`src/rtl/fpu_wb_sched.sv`:
```
// fpu_wb_sched: books a unique writeback cycle per FP op and muxes unit results.
// Optional FPU_WB_STALL_CNT_EN adds stall and divider-busy counters.
module fpu_wb_sched #(
  parameter int DATA_W     = 64,
  parameter int ROB_W      = 6,
  parameter int PREG_W     = 7,
  parameter int LAT_MISC   = 1,
  parameter int LAT_ADD    = 3,
  parameter int LAT_MUL    = 4,
  parameter int LAT_FMA    = 5,
  parameter int DIV_LAT_SP = 10,
  parameter int DIV_LAT_DP = 17
) (
  input  logic              clk,
  input  logic              rst_n,
  input  logic              valid_i,
  input  logic [2:0]        op_class_i,
  input  logic              is_double_i,
  input  logic [ROB_W-1:0]  rob_id_i,
  input  logic [PREG_W-1:0] phys_dest_i,
  output logic              ready_o,
  input  logic              flush_i,
  output logic              div_start_o,
  input  logic [DATA_W-1:0] res_misc_i,
  input  logic [DATA_W-1:0] res_add_i,
  input  logic [DATA_W-1:0] res_mul_i,
  input  logic [DATA_W-1:0] res_fma_i,
  input  logic [DATA_W-1:0] res_div_i,
  input  logic [4:0]        flags_misc_i,
  input  logic [4:0]        flags_add_i,
  input  logic [4:0]        flags_mul_i,
  input  logic [4:0]        flags_fma_i,
  input  logic [4:0]        flags_div_i,
  output logic              wb_valid_o,
  output logic [DATA_W-1:0] result_o,
  output logic [4:0]        fflags_o,
  output logic [ROB_W-1:0]  rob_id_o,
  output logic [PREG_W-1:0] phys_dest_o
`ifdef FPU_WB_STALL_CNT_EN
  ,
  output logic [31:0]       stall_cnt_o,
  output logic [31:0]       div_busy_cnt_o
`endif
);

  localparam int MAXL = LAT_FMA;
  localparam int CW   = $clog2(DIV_LAT_DP + 1);

  typedef struct packed {
    logic              v;
    logic [1:0]        cls;
    logic [ROB_W-1:0]  rob;
    logic [PREG_W-1:0] preg;
  } slot_t;

  typedef enum logic [1:0] {
    D_IDLE,
    D_BUSY,
    D_DONE
  } div_st_e;

  slot_t             slot_q [1:MAXL];
  slot_t             slot_d [1:MAXL];
  div_st_e           div_st_q, div_st_d;
  logic [CW-1:0]     div_cnt_q, div_cnt_d;
  logic [ROB_W-1:0]  div_rob_q, div_rob_d;
  logic [PREG_W-1:0] div_preg_q, div_preg_d;
  logic              div_start_q, div_start_d;
  logic              wb_valid_q, wb_valid_d;
  logic [DATA_W-1:0] result_q, result_d;
  logic [4:0]        fflags_q, fflags_d;
  logic [ROB_W-1:0]  rob_q, rob_d;
  logic [PREG_W-1:0] preg_q, preg_d;

  logic is_pipe, is_div, slot_free, accept, div_wb;
  int   lat;

  always_comb begin
    is_pipe = 1'b1;
    is_div  = 1'b0;
    lat     = 0;
    case (op_class_i)
      3'd0:    lat = LAT_MISC;
      3'd1:    lat = LAT_ADD;
      3'd2:    lat = LAT_MUL;
      3'd3:    lat = LAT_FMA;
      3'd4: begin
        is_pipe = 1'b0;
        is_div  = 1'b1;
      end
      default: is_pipe = 1'b0;
    endcase
  end

  // Slot L+1 now is slot L after this edge's shift.
  always_comb begin
    slot_free = 1'b1;
    for (int k = 1; k <= MAXL; k++)
      if (k == lat + 1 && slot_q[k].v)
        slot_free = 1'b0;
  end

  assign ready_o = (is_pipe && slot_free) ||
                   (is_div && div_st_q == D_IDLE);
  assign accept  = valid_i && ready_o && !flush_i;
  assign div_wb  = !flush_i && !slot_q[1].v &&
                   div_st_q == D_DONE;

  always_comb begin
    for (int k = 1; k < MAXL; k++)
      slot_d[k] = slot_q[k+1];
    slot_d[MAXL] = '0;
    for (int k = 1; k <= MAXL; k++) begin
      if (accept && is_pipe && k == lat) begin
        slot_d[k].v    = 1'b1;
        slot_d[k].cls  = op_class_i[1:0];
        slot_d[k].rob  = rob_id_i;
        slot_d[k].preg = phys_dest_i;
      end
      if (flush_i)
        slot_d[k] = '0;
    end
  end

  always_comb begin
    div_st_d    = div_st_q;
    div_cnt_d   = div_cnt_q;
    div_rob_d   = div_rob_q;
    div_preg_d  = div_preg_q;
    div_start_d = 1'b0;
    unique case (div_st_q)
      D_IDLE: if (accept && is_div) begin
        div_st_d    = D_BUSY;
        div_cnt_d   = is_double_i ? CW'(DIV_LAT_DP - 1)
                                  : CW'(DIV_LAT_SP - 1);
        div_rob_d   = rob_id_i;
        div_preg_d  = phys_dest_i;
        div_start_d = 1'b1;
      end
      D_BUSY: begin
        div_cnt_d = div_cnt_q - 1'b1;
        if (div_cnt_q <= CW'(1))
          div_st_d = D_DONE;
      end
      D_DONE: if (div_wb)
        div_st_d = D_IDLE;
      default: div_st_d = D_IDLE;
    endcase
    if (flush_i)
      div_st_d = D_IDLE;
  end

  // Pipelined results own slot 1; the divider only fills idle cycles.
  always_comb begin
    wb_valid_d = 1'b0;
    result_d   = result_q;
    fflags_d   = fflags_q;
    rob_d      = rob_q;
    preg_d     = preg_q;
    if (!flush_i && slot_q[1].v) begin
      wb_valid_d = 1'b1;
      rob_d      = slot_q[1].rob;
      preg_d     = slot_q[1].preg;
      unique case (slot_q[1].cls)
        2'd0: begin
          result_d = res_misc_i;
          fflags_d = flags_misc_i;
        end
        2'd1: begin
          result_d = res_add_i;
          fflags_d = flags_add_i;
        end
        2'd2: begin
          result_d = res_mul_i;
          fflags_d = flags_mul_i;
        end
        default: begin
          result_d = res_fma_i;
          fflags_d = flags_fma_i;
        end
      endcase
    end else if (div_wb) begin
      wb_valid_d = 1'b1;
      rob_d      = div_rob_q;
      preg_d     = div_preg_q;
      result_d   = res_div_i;
      fflags_d   = flags_div_i;
    end
  end

  always_ff @(posedge clk or negedge rst_n) begin
    if (!rst_n) begin
      for (int k = 1; k <= MAXL; k++)
        slot_q[k] <= '0;
      div_st_q    <= D_IDLE;
      div_cnt_q   <= '0;
      div_rob_q   <= '0;
      div_preg_q  <= '0;
      div_start_q <= 1'b0;
      wb_valid_q  <= 1'b0;
      result_q    <= '0;
      fflags_q    <= '0;
      rob_q       <= '0;
      preg_q      <= '0;
    end else begin
      for (int k = 1; k <= MAXL; k++)
        slot_q[k] <= slot_d[k];
      div_st_q    <= div_st_d;
      div_cnt_q   <= div_cnt_d;
      div_rob_q   <= div_rob_d;
      div_preg_q  <= div_preg_d;
      div_start_q <= div_start_d;
      wb_valid_q  <= wb_valid_d;
      result_q    <= result_d;
      fflags_q    <= fflags_d;
      rob_q       <= rob_d;
      preg_q      <= preg_d;
    end
  end

  assign div_start_o = div_start_q;
  assign wb_valid_o  = wb_valid_q;
  assign result_o    = result_q;
  assign fflags_o    = fflags_q;
  assign rob_id_o    = rob_q;
  assign phys_dest_o = preg_q;

`ifdef FPU_WB_STALL_CNT_EN
  logic [31:0] stall_cnt_q, stall_cnt_d;
  logic [31:0] busy_cnt_q, busy_cnt_d;

  always_comb begin
    stall_cnt_d = stall_cnt_q;
    busy_cnt_d  = busy_cnt_q;
    if (valid_i && !ready_o && stall_cnt_q != '1)
      stall_cnt_d = stall_cnt_q + 32'd1;
    if (div_st_q != D_IDLE && busy_cnt_q != '1)
      busy_cnt_d = busy_cnt_q + 32'd1;
  end

  always_ff @(posedge clk or negedge rst_n) begin
    if (!rst_n) begin
      stall_cnt_q <= '0;
      busy_cnt_q  <= '0;
    end else begin
      stall_cnt_q <= stall_cnt_d;
      busy_cnt_q  <= busy_cnt_d;
    end
  end

  assign stall_cnt_o    = stall_cnt_q;
  assign div_busy_cnt_o = busy_cnt_q;
`endif

endmodule

```
`config.mk`:
```
export PLATFORM = asap7
export DESIGN_NAME = fpu_wb_sched
export DESIGN_NICKNAME = d
export VERILOG_FILES = /design/src/rtl/fpu_wb_sched.sv
export SDC_FILE = /design/constraint.sdc
export NUM_CORES = 1
export LEC_CHECK = 0
export ABC_AREA = 1
export BUFFER_PORTS_ARGS = -buffer_cell BUFx2_ASAP7_75t_R
export CORE_MARGIN = 1
export CORE_UTILIZATION = 55
export CORNER = TC
export CTS_BUF_LIST = BUFx2_ASAP7_75t_R BUFx4_ASAP7_75t_R BUFx8_ASAP7_75t_R
export CTS_CLUSTER_SIZE = 10
export DETAILED_ROUTE_END_ITERATION = 10
export GPL_TIMING_DRIVEN = 0
export HOLD_SLACK_MARGIN = 12.0
export PLACE_DENSITY_LB_ADDON = 0.1
export SYNTH_ARGS = -nofsm -noshare
export SYNTH_HDL_FRONTEND = slang
export SYNTH_SLANG_ARGS = --single-unit
```
`constraint.sdc`:
```
# times in ps, capacitances in fF
create_clock -name clk -period 528 [get_ports clk]
set_input_delay 52.8 -clock clk [delete_from_list [all_inputs] [get_ports clk]]
set_output_delay 52.8 -clock clk [all_outputs]
set_load 1 [all_outputs]
```
==> results.yml, run 1 <==
grt:
  grt_max_degree: 65
  gr-total-overflow: 0
  grt_pass1_vias: 12850
  grt_pass1_wl_mm: 7.217
  grt_usage: 0.1691
worst_setup_path:
  cp_num_buf_inv: 2
  reg2reg_slack_ps: 205
  required_ps: 475
  crit-reg2reg-launch: "div_st_q[1]$_DFFE_PN0P_"
  r2r_cells: 7
  cp_max_fo: 5
  path_class: "reg -> out"
  endpoint_kind: "output pin"
  slowest_stage: "DFFASRHQNx1"
  crit_chain: "AND2x2, AND3x1, INVx1, OAI21x1, BUFx2"
  rr_endpoint: "slot_q[68]$_DFF_PN0_"
  critical-path-top-delay-family: "flip-flops"
  cp_data_arrival_time_ps: 293
  max_stage_delay_ps: 79
  cp-start-kind: "flip-flop"
clock_tree:
  clk_latency_ps: 84
  cts_buffer_depth: 2
  clk_pin_slew_ps: 22
  cts_resized: 0
  root_buffer: "BUFx4"
  numCtsBuffers: 17
  clock-sinks: 181
  cts_htree_levels: 4
  cts_setup_buffers: 0
  cts_tree: "done"
logic_synthesis:
  syn_inst: 1032
  ys.flop_type: "DFFASRHQNx1"
  ys_types: 30
  synth-xor-area-share: 0.001051
  seq_area_frac_synth: 0.4498
  syn_avg_cell_area_sq_um: 0.1478
  synthAdderAreaFrac: 0
  async_flop_share: 1.000
  synthSimpleGateAreaFrac: 0.1400
  netlist_area_sq_um: 152.5
  synth_top_area_share: 0.4498
  synth_comb_area_leader: "compound AO/OA/AOI/OAI gates"
  ys_ff_latch: 181
  synth_area_leaders: "DFFASRHQNx1 (45%), AO22x1 (18%), OR3x1 (4.8%), OA21x2 (4.6%), AOI21x1 (4.2%)"
  post-synth-top-area-cell: "DFFASRHQNx1"
  ys_warn_count: 1
  synth_compound_area_frac: 0.3227
min_path:
  min_path_type: "in -> reg"
  hold_path_depth: 3
  min_to: "slot_q[12]$_DFF_PN0_"
  min_from: "rob_id_i[5]"
finish:
  nNetsFinal: 2134
  antenna_cells: 0
  area_growth_pct: 37.29
  final_core_util: 0.7670
  layout-drive-gt1-share: 0.4380
run:
  max_cap_violations: 0
detailed_routing:
  viasPerCell: 7.411
  wl_m3_mm: 2.378
  drc: 0
  routedWlPerCell_microns: 2.603
  ant_nets: 0
  vias: 14100
  drt_pre_antenna_iters: 5
  routed_wl_mm: 4.953
  dr.max_layer_used: "M5"
  drt_iter0_markers: 234
  wl_m2_mm: 1.381
  wl_m4_microns: 854
sta:
  slew_violations: 0
  rsz0062_at_grt: "false"
  period_needed_ps: 345.4
  finalHoldViolCount: 0
  fin_tns_setup_ps: 0
  fin_crit_sh: 0.6541
  finClkSkew_ps: 6.598
  worst_pin_slew_ps: 248.7
  finalSetupViolCount: 0
  maxSlewHeadroom: 0.2228
  hold_ws_ps: 16.11
  fmax_mhz: 2895
die:
  rows: 61
  die_w_microns: 18.65
  core_sq_um: 273.0
  die_h_microns: 18.65
  initial_core_util: 0.5587
  die_area_sq_um: 347.9
  io_pins: 451
placement:
  numPortBuffers: 449
  gp_congestion: 0.6105
  hpwl_mm: 3.977
power:
  ir_drop_mv: 2.723
  powerDensity_mw_per_mm2: 5037
  p_leak_nw: 151.6
run_status:
  outcome: "complete, no violations"
## worst register-to-register path, stage by stage (launching register included)
cell         delay (ps)
DFFASRHQNx1          77
AND2x2               30
AND3x1               37
AOI21x1              28
NOR3x2               42
BUFx3                54
NAND3x1              18
AOI21x1              15
## per-stage QoR
stage | worst slack, ps | instances | power (mW) | area, sq um
after floorplan | 234.8 | 1212 | 0.5883 | 160.4
after CTS | 183.8 | 1888 | 1.051 | 208.3
after global routing | 170.5 | 1903 | 1.084 | 209.4
after detailed placement | 193.0 | 1785 | 0.7483 | 197.6
after global placement | 154.9 | 1783 | 0.7432 | 196.7
final | 182.6 | 1903 | 1.055 | 209.4
## worst max-delay path by stage
stage | start | to | slack (ps) | cells after the start
finish | div_st_q[1]$_DFFE_PN0P_ | ready_o | 183 | 5
global route | div_st_q[1]$_DFFE_PN0P_ | ready_o | 170 | 5
CTS | div_st_q[1]$_DFFE_PN0P_ | ready_o | 184 | 5
floorplan | div_st_q[1]$_DFFE_PN0P_ | slot_q[16]$_DFF_PN0_ | 235 | 7
global placement | rst_n | result_o[62]$_DFFE_PN0P_ | 155 | 1
detailed placement | op_class_i[1] | slot_q[22]$_DFF_PN0_ | 193 | 8
## cells by family (layout without fill, tap and decap cells)
family	count (synthesis)	after routing
AO/OA/AOI/OAI	413	413
buffers and inverters	227	796
AND/OR/NAND/NOR	209	209
flip-flops	181	181
other	1	181
XOR/XNOR	1	1
## final cells by class
| type | count | area, sq um |
|---|---|---|
| multi-input cells | 623 | 70.74 |
| flip-flops and latches | 181 | 68.61 |
| fillers | 1412 | 63.63 |
| repair buffers | 537 | 39.92 |
| tie cells | 181 | 7.917 |
| plain buffers | 88 | 6.926 |
| inverters | 139 | 6.211 |
| well taps | 122 | 3.558 |
| clock buffers | 20 | 3.324 |
| clock inverters | 12 | 2.202 |
## cells in the final DEF (no fill, tap or decap), drive strengths merged, types with 27 or more instances in the layout
master	synthesis	final
TIEHI	1	181
OAI21	31	31
AOI21	55	55
DFFASRHQN	181	181
OR3	83	83
NAND3	27	27
AO22	208	208
NOR2	44	44
AO21	35	35
BUF	88	645
OA21	69	69
INV	139	147
## routing by layer
layer | global-route usage | vias up
M3 | 0.3481 | 1483
M5 | 0.06316 | 0
M6 | 0 | 0
M1 | - | 4925
M7 | 0 | -
M2 | 0.3525 | 7349
M4 | 0.06954 | 346
## registers in the layout, indices dropped and copies added, names as in the netlist
| register | count |
|---|---|
| slot_q | 77 |
| result_o | 64 |
| div_preg_q | 7 |
| phys_dest_o | 7 |
| div_rob_q | 6 |
| rob_id_o | 6 |
| div_cnt_q | 5 |
| fflags_o | 5 |
| div_st_q | 2 |
| div_start_o | 1 |
| wb_valid_o | 1 |
## power breakdown
group	switching, mW	total (mW)	leakage (nW)	internal [mW]
registers	0.0324	0.429	28.5	0.396
logic	0.161	0.327	117	0.166
clock network	0.163	0.299	6.22	0.136
## what timing repair did
action | 4_1_cts | 5_1_grt
hold buffers | 71 | 15
hold endpoints to repair | 175 | 16
setup endpoints to repair | 0 | 0
## Yosys cell counts (14+ instances only)
master	instances
AND2x2	21
AO21x1	34
AO22x1	208
AOI21x1	55
BUFx2	81
DFFASRHQNx1	181
INVx1	136
NAND2x1	14
NAND3x1	26
NOR2x1	42
OA21x2	69
OAI21x1	31
OR3x1	83
No activity file was read; power rests on OpenSTA's default activity.
==> run 2: changes to the inputs <==
--- a/config.mk
+++ b/config.mk
@@ -8,7 +8,7 @@
 export ABC_AREA = 1
 export BUFFER_PORTS_ARGS = -buffer_cell BUFx2_ASAP7_75t_R
 export CORE_MARGIN = 1
-export CORE_UTILIZATION = 55
+export CORE_UTILIZATION = 47
 export CORNER = TC
 export CTS_BUF_LIST = BUFx2_ASAP7_75t_R BUFx4_ASAP7_75t_R BUFx8_ASAP7_75t_R
 export CTS_CLUSTER_SIZE = 10
==> constraint.sdc (replaced) <==
# times in ps, capacitances in fF
create_clock -name clk -period 310 [get_ports clk]
set_input_delay 31 -clock clk [delete_from_list [all_inputs] [get_ports clk]]
set_output_delay 31 -clock clk [all_outputs]
set_load 1 [all_outputs]
==> run 2 against run 1 <==
  * Hold slack got worse by 0.91 ps
  * Global-route usage fell by 1.7 points
  * Via count grew 3.7%
  * Design area up 5.2%
  * Sequential share of layout area down 1.6 points
==> results.yml, run 2 (same netlist as run 1, synthesis figures left out) <==
clock_tree:
  root_buffer: "BUFx4"
  clk_latency_ps: 81
  numCtsBuffers: 17
  cts_htree_levels: 4
  clock-sinks: 181
  cts_buffer_depth: 2
  clk_pin_slew_ps: 23
  cts_tree: "done"
grt:
  m4_usage: 0.05173
  use_m2: 0.3177
  grt_usage: 0.1519
  top_usage_layer: "M3"
  grt_pass1_wl_mm: 7.571
  use_m3: 0.3227
  grt_pass1_vias: 13170
  gr-total-overflow: 0
  grt_max_degree: 75
worst_setup_path:
  cp_max_fo: 10
  cp-start-kind: "flip-flop"
  crit_chain: "AND2x2, AND3x2, AOI21x1, NOR3x2, BUFx3, NAND3x1, AOI21x1"
  max_stage_delay_ps: 64
  endpoint_kind: "flip-flop"
  required_ps: 370
  path_class: "reg -> reg"
  crit_path_frequent_cell: "AOI21x1"
  slowest_stage: "DFFASRHQNx1"
  cp_data_arrival_time_ps: 363
die:
  initial_core_util: 0.4760
  die_h_microns: 20.02
  core_sq_um: 320.4
  rows: 66
  die_w_microns: 20.02
  die_area_sq_um: 400.6
  io_pins: 451
detailed_routing:
  ant_nets: 0
  routedWlPerCell_microns: 2.514
  drc: 0
  drt_pre_antenna_iters: 6
  viasPerCell: 7.102
  vias: 14620
  drt_iter0_markers: 282
  routed_wl_mm: 5.176
power:
  ir_drop_mv: 4.247
  powerDensity_mw_per_mm2: 8317
  p_leak_nw: 162.7
finish:
  antenna_cells: 0
  final_core_util: 0.6872
  num-fill-cells: 1756
  layout-drive-gt1-share: 0.4811
  final_common_cell: "BUFx2"
  mostFrequentLayoutCells: "BUFx2 (754), AO22x1 (208), DFFASRHQNx1 (181), TIEHIx1 (181), INVx1 (136)"
  top_register: "slot_q"
  nNetsFinal: 2280
  area_growth_pct: 44.37
  largest_register_ffs: 77
  finalInstanceArea_sq_um: 220.2
placement:
  gp_congestion: 0.6162
  dpl_cell_area_sq_um: 197.9
  place_ws_ps: -10.52
  hpwl_mm: 4.040
  numPortBuffers: 449
sta:
  finalSetupViolCount: 0
  finClkSkew_ps: 6.000
  slew_violations: 0
  fin_tns_setup_ps: 0
  fmax_mhz: 3297
  fin_crit_sh: 0.9783
  finalHoldViolCount: 0
  maxSlewHeadroom: 0.1738
  period_needed_ps: 303.3
  setup_ws_ps: 6.728
  rsz0062_at_grt: "true"
  worst_pin_slew_ps: 264.4
run_status:
  outcome: "complete, no violations"
run:
  max_cap_violations: 0
min_path:
  min_path_type: "in -> reg"
-- run 2: changes by cell type in the layout (fill, tap and decap cells not counted), sizes merged --
cell	before	now
BUF	645	792
CKINVDC	4	3
-- run 2: layout make-up --
type | count | area (sq um) | area share
multi-input combinational | 623 | 70.76 | 0.3213
sequential | 181 | 68.61 | 0.3116
timing repair buffer | 683 | 50.61 | 0.2298
tie | 181 | 7.917 | 0.03595
buffer | 88 | 7.028 | 0.03191
inverter | 139 | 6.211 | 0.02820
tap | 132 | 3.849 | 0.01748
clock buffer | 21 | 3.499 | 0.01589
clock inverter | 11 | 1.735 | 0.007879
-- run 2: stage by stage --
step                      total power [mW]  std cells  hold WS [ps]
after floorplan                      1.002       1212         9.837
after detailed placement             1.273       1795         50.12
after global placement               1.266       1793         49.48
after global routing                 1.886       2059         12.16
final                                1.832       2059         15.20
after CTS                            1.825       2023         12.06
-- run 2: critical path, delay by kind of cell, from the launching register on --
kind	cells	cell delay, ps
AOI/OAI and AO/OA	2	38
buffers and inverters	1	50
DFF	1	64
and+or+nand+nor	4	121
-- run 2: final timing paths --
| kind | depth (start not counted) | slack (ps) | to | startpoint |
|---|---|---|---|---|
| setup / recovery | 7 | 7 | slot_q[26]$_DFF_PN0_ | div_st_q[0]$_DFFE_PN0P_ |
| hold / removal | 5 | 15 | slot_q[35]$_DFF_PN0_ | phys_dest_i[3] |
| setup reg to reg | 7 | 7 | slot_q[26]$_DFF_PN0_ | div_st_q[0]$_DFFE_PN0P_ |
| hold reg to reg | 1 | 46 | slot_q[48]$_DFF_PN0_ | slot_q[32]$_DFF_PN0_ |
| max in group asynchronous | 5 | 177 | slot_q[73]$_DFF_PN0_ | rst_n |
| min in group asynchronous | 5 | 18 | result_o[12]$_DFFE_PN0P_ | rst_n |
-- run 2: power breakdown --
group / switching, mW / internal, mW / leakage [nW]
logic: 0.284 / 0.316 / 128
clock network: 0.266 / 0.236 / 6.08
registers: 0.0540 / 0.675 / 28.5
-- run 2: what timing repair did --
| action | CTS | global route |
|---|---|---|
| hold buffers | 195 | 34 |
| setup endpoints to repair | 36 | 47 |
| hold endpoints to repair | 193 | 30 |
| resized for setup | 0 | 7 |
| setup buffers | 1 | 2 |
-- run 2: layer usage --
metal / routed length (microns) / vias to the layer above
M3: 2577 / 1379
M6: 1 / 2
M4: 689 / 299
M7: 0 / -
M5: 307 / 6
M1: - / 5218
M2: 1600 / 7718
==> run 3: changes to the inputs <==
--- a/config.mk
+++ b/config.mk
@@ -7,6 +7,7 @@
 export LEC_CHECK = 0
 export ABC_AREA = 1
 export BUFFER_PORTS_ARGS = -buffer_cell BUFx2_ASAP7_75t_R
+export CAP_MARGIN = 10
 export CORE_MARGIN = 1
 export CORE_UTILIZATION = 47
 export CORNER = TC
@@ -15,6 +16,7 @@
 export DETAILED_ROUTE_END_ITERATION = 10
 export GPL_TIMING_DRIVEN = 0
 export HOLD_SLACK_MARGIN = 12.0
+export MAX_ROUTING_LAYER = M5
 export PLACE_DENSITY_LB_ADDON = 0.1
 export SYNTH_ARGS = -nofsm -noshare
 export SYNTH_HDL_FRONTEND = slang
==> run 3 against run 2 <==
  * Clock power about the same
  * Sequential share of layout area about the same
  * First-iteration DRC count up 0.35%
  * Via count down 0.42%
  * Die area unchanged
  * Cell count down 0.19%
  * Register-to-register slack better by 3 ps
  * Combinational power about the same
  * Non-clock buffer count down 4
  * Critical path depth up 2
  * Maximum frequency up 0.88%
  * Worst setup slack better by 2.6 ps
  * Critical endpoint is now result_o[6]$_DFFE_PN0P_
  * Largest cell class unchanged
==> results.yml, run 3 (same netlist as run 1, synthesis figures left out) <==
grt:
  gr-total-overflow: 0
  grt_pass1_wl_mm: 7.579
  grt_pass1_vias: 13070
  grt_usage: 0.1979
  grt_max_degree: 75
placement:
  gp_congestion: 0.6861
  hpwl_mm: 4.040
  numPortBuffers: 449
  dpl_cell_area_sq_um: 197.9
finish:
  final_core_util: 0.6866
  layout-drive-gt1-share: 0.4805
  largest_register_ffs: 77
  nNetsFinal: 2276
  finalInstanceArea_sq_um: 220.0
  top_register: "slot_q"
  final_common_cell: "BUFx2"
  area_growth_pct: 44.25
  mostFrequentLayoutCells: "BUFx2 (749), AO22x1 (208), DFFASRHQNx1 (181), TIEHIx1 (181), INVx1 (136)"
  antenna_cells: 0
  num-fill-cells: 1758
sta:
  finalSetupViolCount: 0
  fmax_mhz: 3326
  fin_crit_sh: 0.9698
  finClkSkew_ps: 6.072
  finalHoldViolCount: 0
  maxSlewHeadroom: 0.2029
  fin_tns_setup_ps: 0
  worst_pin_slew_ps: 255.1
  period_needed_ps: 300.6
  slew_violations: 0
  rsz0062_at_grt: "false"
  hold_ws_ps: 15.07
detailed_routing:
  routed_wl_mm: 5.181
  drt_iter0_markers: 283
  vias: 14560
  drt_pre_antenna_iters: 4
  routedWlPerCell_microns: 2.521
  ant_nets: 0
  drc: 0
  viasPerCell: 7.086
run_status:
  outcome: "complete, no violations"
die:
  die_h_microns: 20.02
  io_pins: 451
  initial_core_util: 0.4760
  die_w_microns: 20.02
  rows: 66
  core_sq_um: 320.4
  die_area_sq_um: 400.6
clock_tree:
  clk_latency_ps: 82
  cts_tree: "done"
  root_buffer: "BUFx4"
  clock-sinks: 181
  clk_pin_slew_ps: 23
  cts_buffer_depth: 2
  cts_htree_levels: 4
  numCtsBuffers: 17
worst_setup_path:
  max_stage_delay_ps: 64
  crit_path_frequent_cell: "BUFx2"
  cp_max_fo: 10
  cp_num_buf_inv: 5
  cp_data_arrival_time_ps: 364
  critical-path-top-delay-family: "buffers and inverters"
  slowest_stage: "DFFASRHQNx1"
  path_class: "reg -> reg"
  crit_chain: "BUFx3, OAI21x1, NAND2x1, INVx1, BUFx2, BUFx2, OA21x2, AO22x1, BUFx2"
  cp-start-kind: "flip-flop"
  required_ps: 373
  endpoint_kind: "flip-flop"
power:
  p_leak_nw: 162.5
  ir_drop_mv: 4.123
  powerDensity_mw_per_mm2: 8324
min_path:
  min_path_type: "in -> reg"
run:
  max_cap_violations: 0
## run 3: power breakdown
group          switching, mW  internal [mW]
Sequential            0.0540          0.675
Combinational          0.283          0.316
Clock                  0.267          0.236
Total                  0.604           1.23
## run 3: area by class of cell
cell class	count	area [sq um]	area share
tie cells	181	7.917	0.03598
inverters	139	6.211	0.02823
flip-flops and latches	181	68.61	0.3118
clock buffers	21	3.499	0.01590
well taps	132	3.849	0.01749
plain buffers	87	6.984	0.03174
repair buffers	680	50.40	0.2291
clock inverters	11	1.735	0.007885
multi-input cells	623	70.82	0.3218
## run 3: per-stage QoR
step / cells / setup WS, ps / total power [mW]
after global routing: 2055 / 0.6643 / 1.885
final: 2055 / 9.374 / 1.831
after CTS: 2023 / 0.08574 / 1.825
after global placement: 1793 / -58.57 / 1.266
after detailed placement: 1795 / -10.57 / 1.273
after floorplan: 1212 / 16.81 / 1.002
## run 3: layer usage
layer | share of wire | vias up | global-route usage | wire (microns)
M1 | - | 5209 | - | -
M2 | 0.31 | 7698 | 0.3178 | 1625
M3 | 0.50 | 1314 | 0.3212 | 2569
M4 | 0.13 | 340 | 0.05067 | 670
M5 | 0.061 | 0 | 0.05195 | 315
M6 | 0 | 0 | - | 0
M7 | 0 | - | - | 0
## run 3: final timing paths
kind,to,startpoint,depth (start not counted),slack [ps]
setup / recovery,result_o[6]$_DFFE_PN0P_,div_st_q[1]$_DFFE_PN0P_,9,9
hold / removal,slot_q[35]$_DFF_PN0_,phys_dest_i[3],5,15
setup reg to reg,result_o[6]$_DFFE_PN0P_,div_st_q[1]$_DFFE_PN0P_,9,9
hold reg to reg,slot_q[48]$_DFF_PN0_,slot_q[32]$_DFF_PN0_,1,46
max in group asynchronous,slot_q[73]$_DFF_PN0_,rst_n,5,178
min in group asynchronous,result_o[12]$_DFFE_PN0P_,rst_n,5,19
## run 3: worst min-delay path, cell delays in order
cell and delay [ps]:
BUFx2 15, BUFx2 17, BUFx2 26, NAND2x2 15, AOI21x1 9
## run 3: repair_timing
item / 4_1_cts / 5_1_grt
endpoints found under the setup margin: 36 / 47
hold endpoints to repair: 193 / 27
setup buffers: 1 / 2
gates resized for setup: 0 / 10
hold buffers: 195 / 31
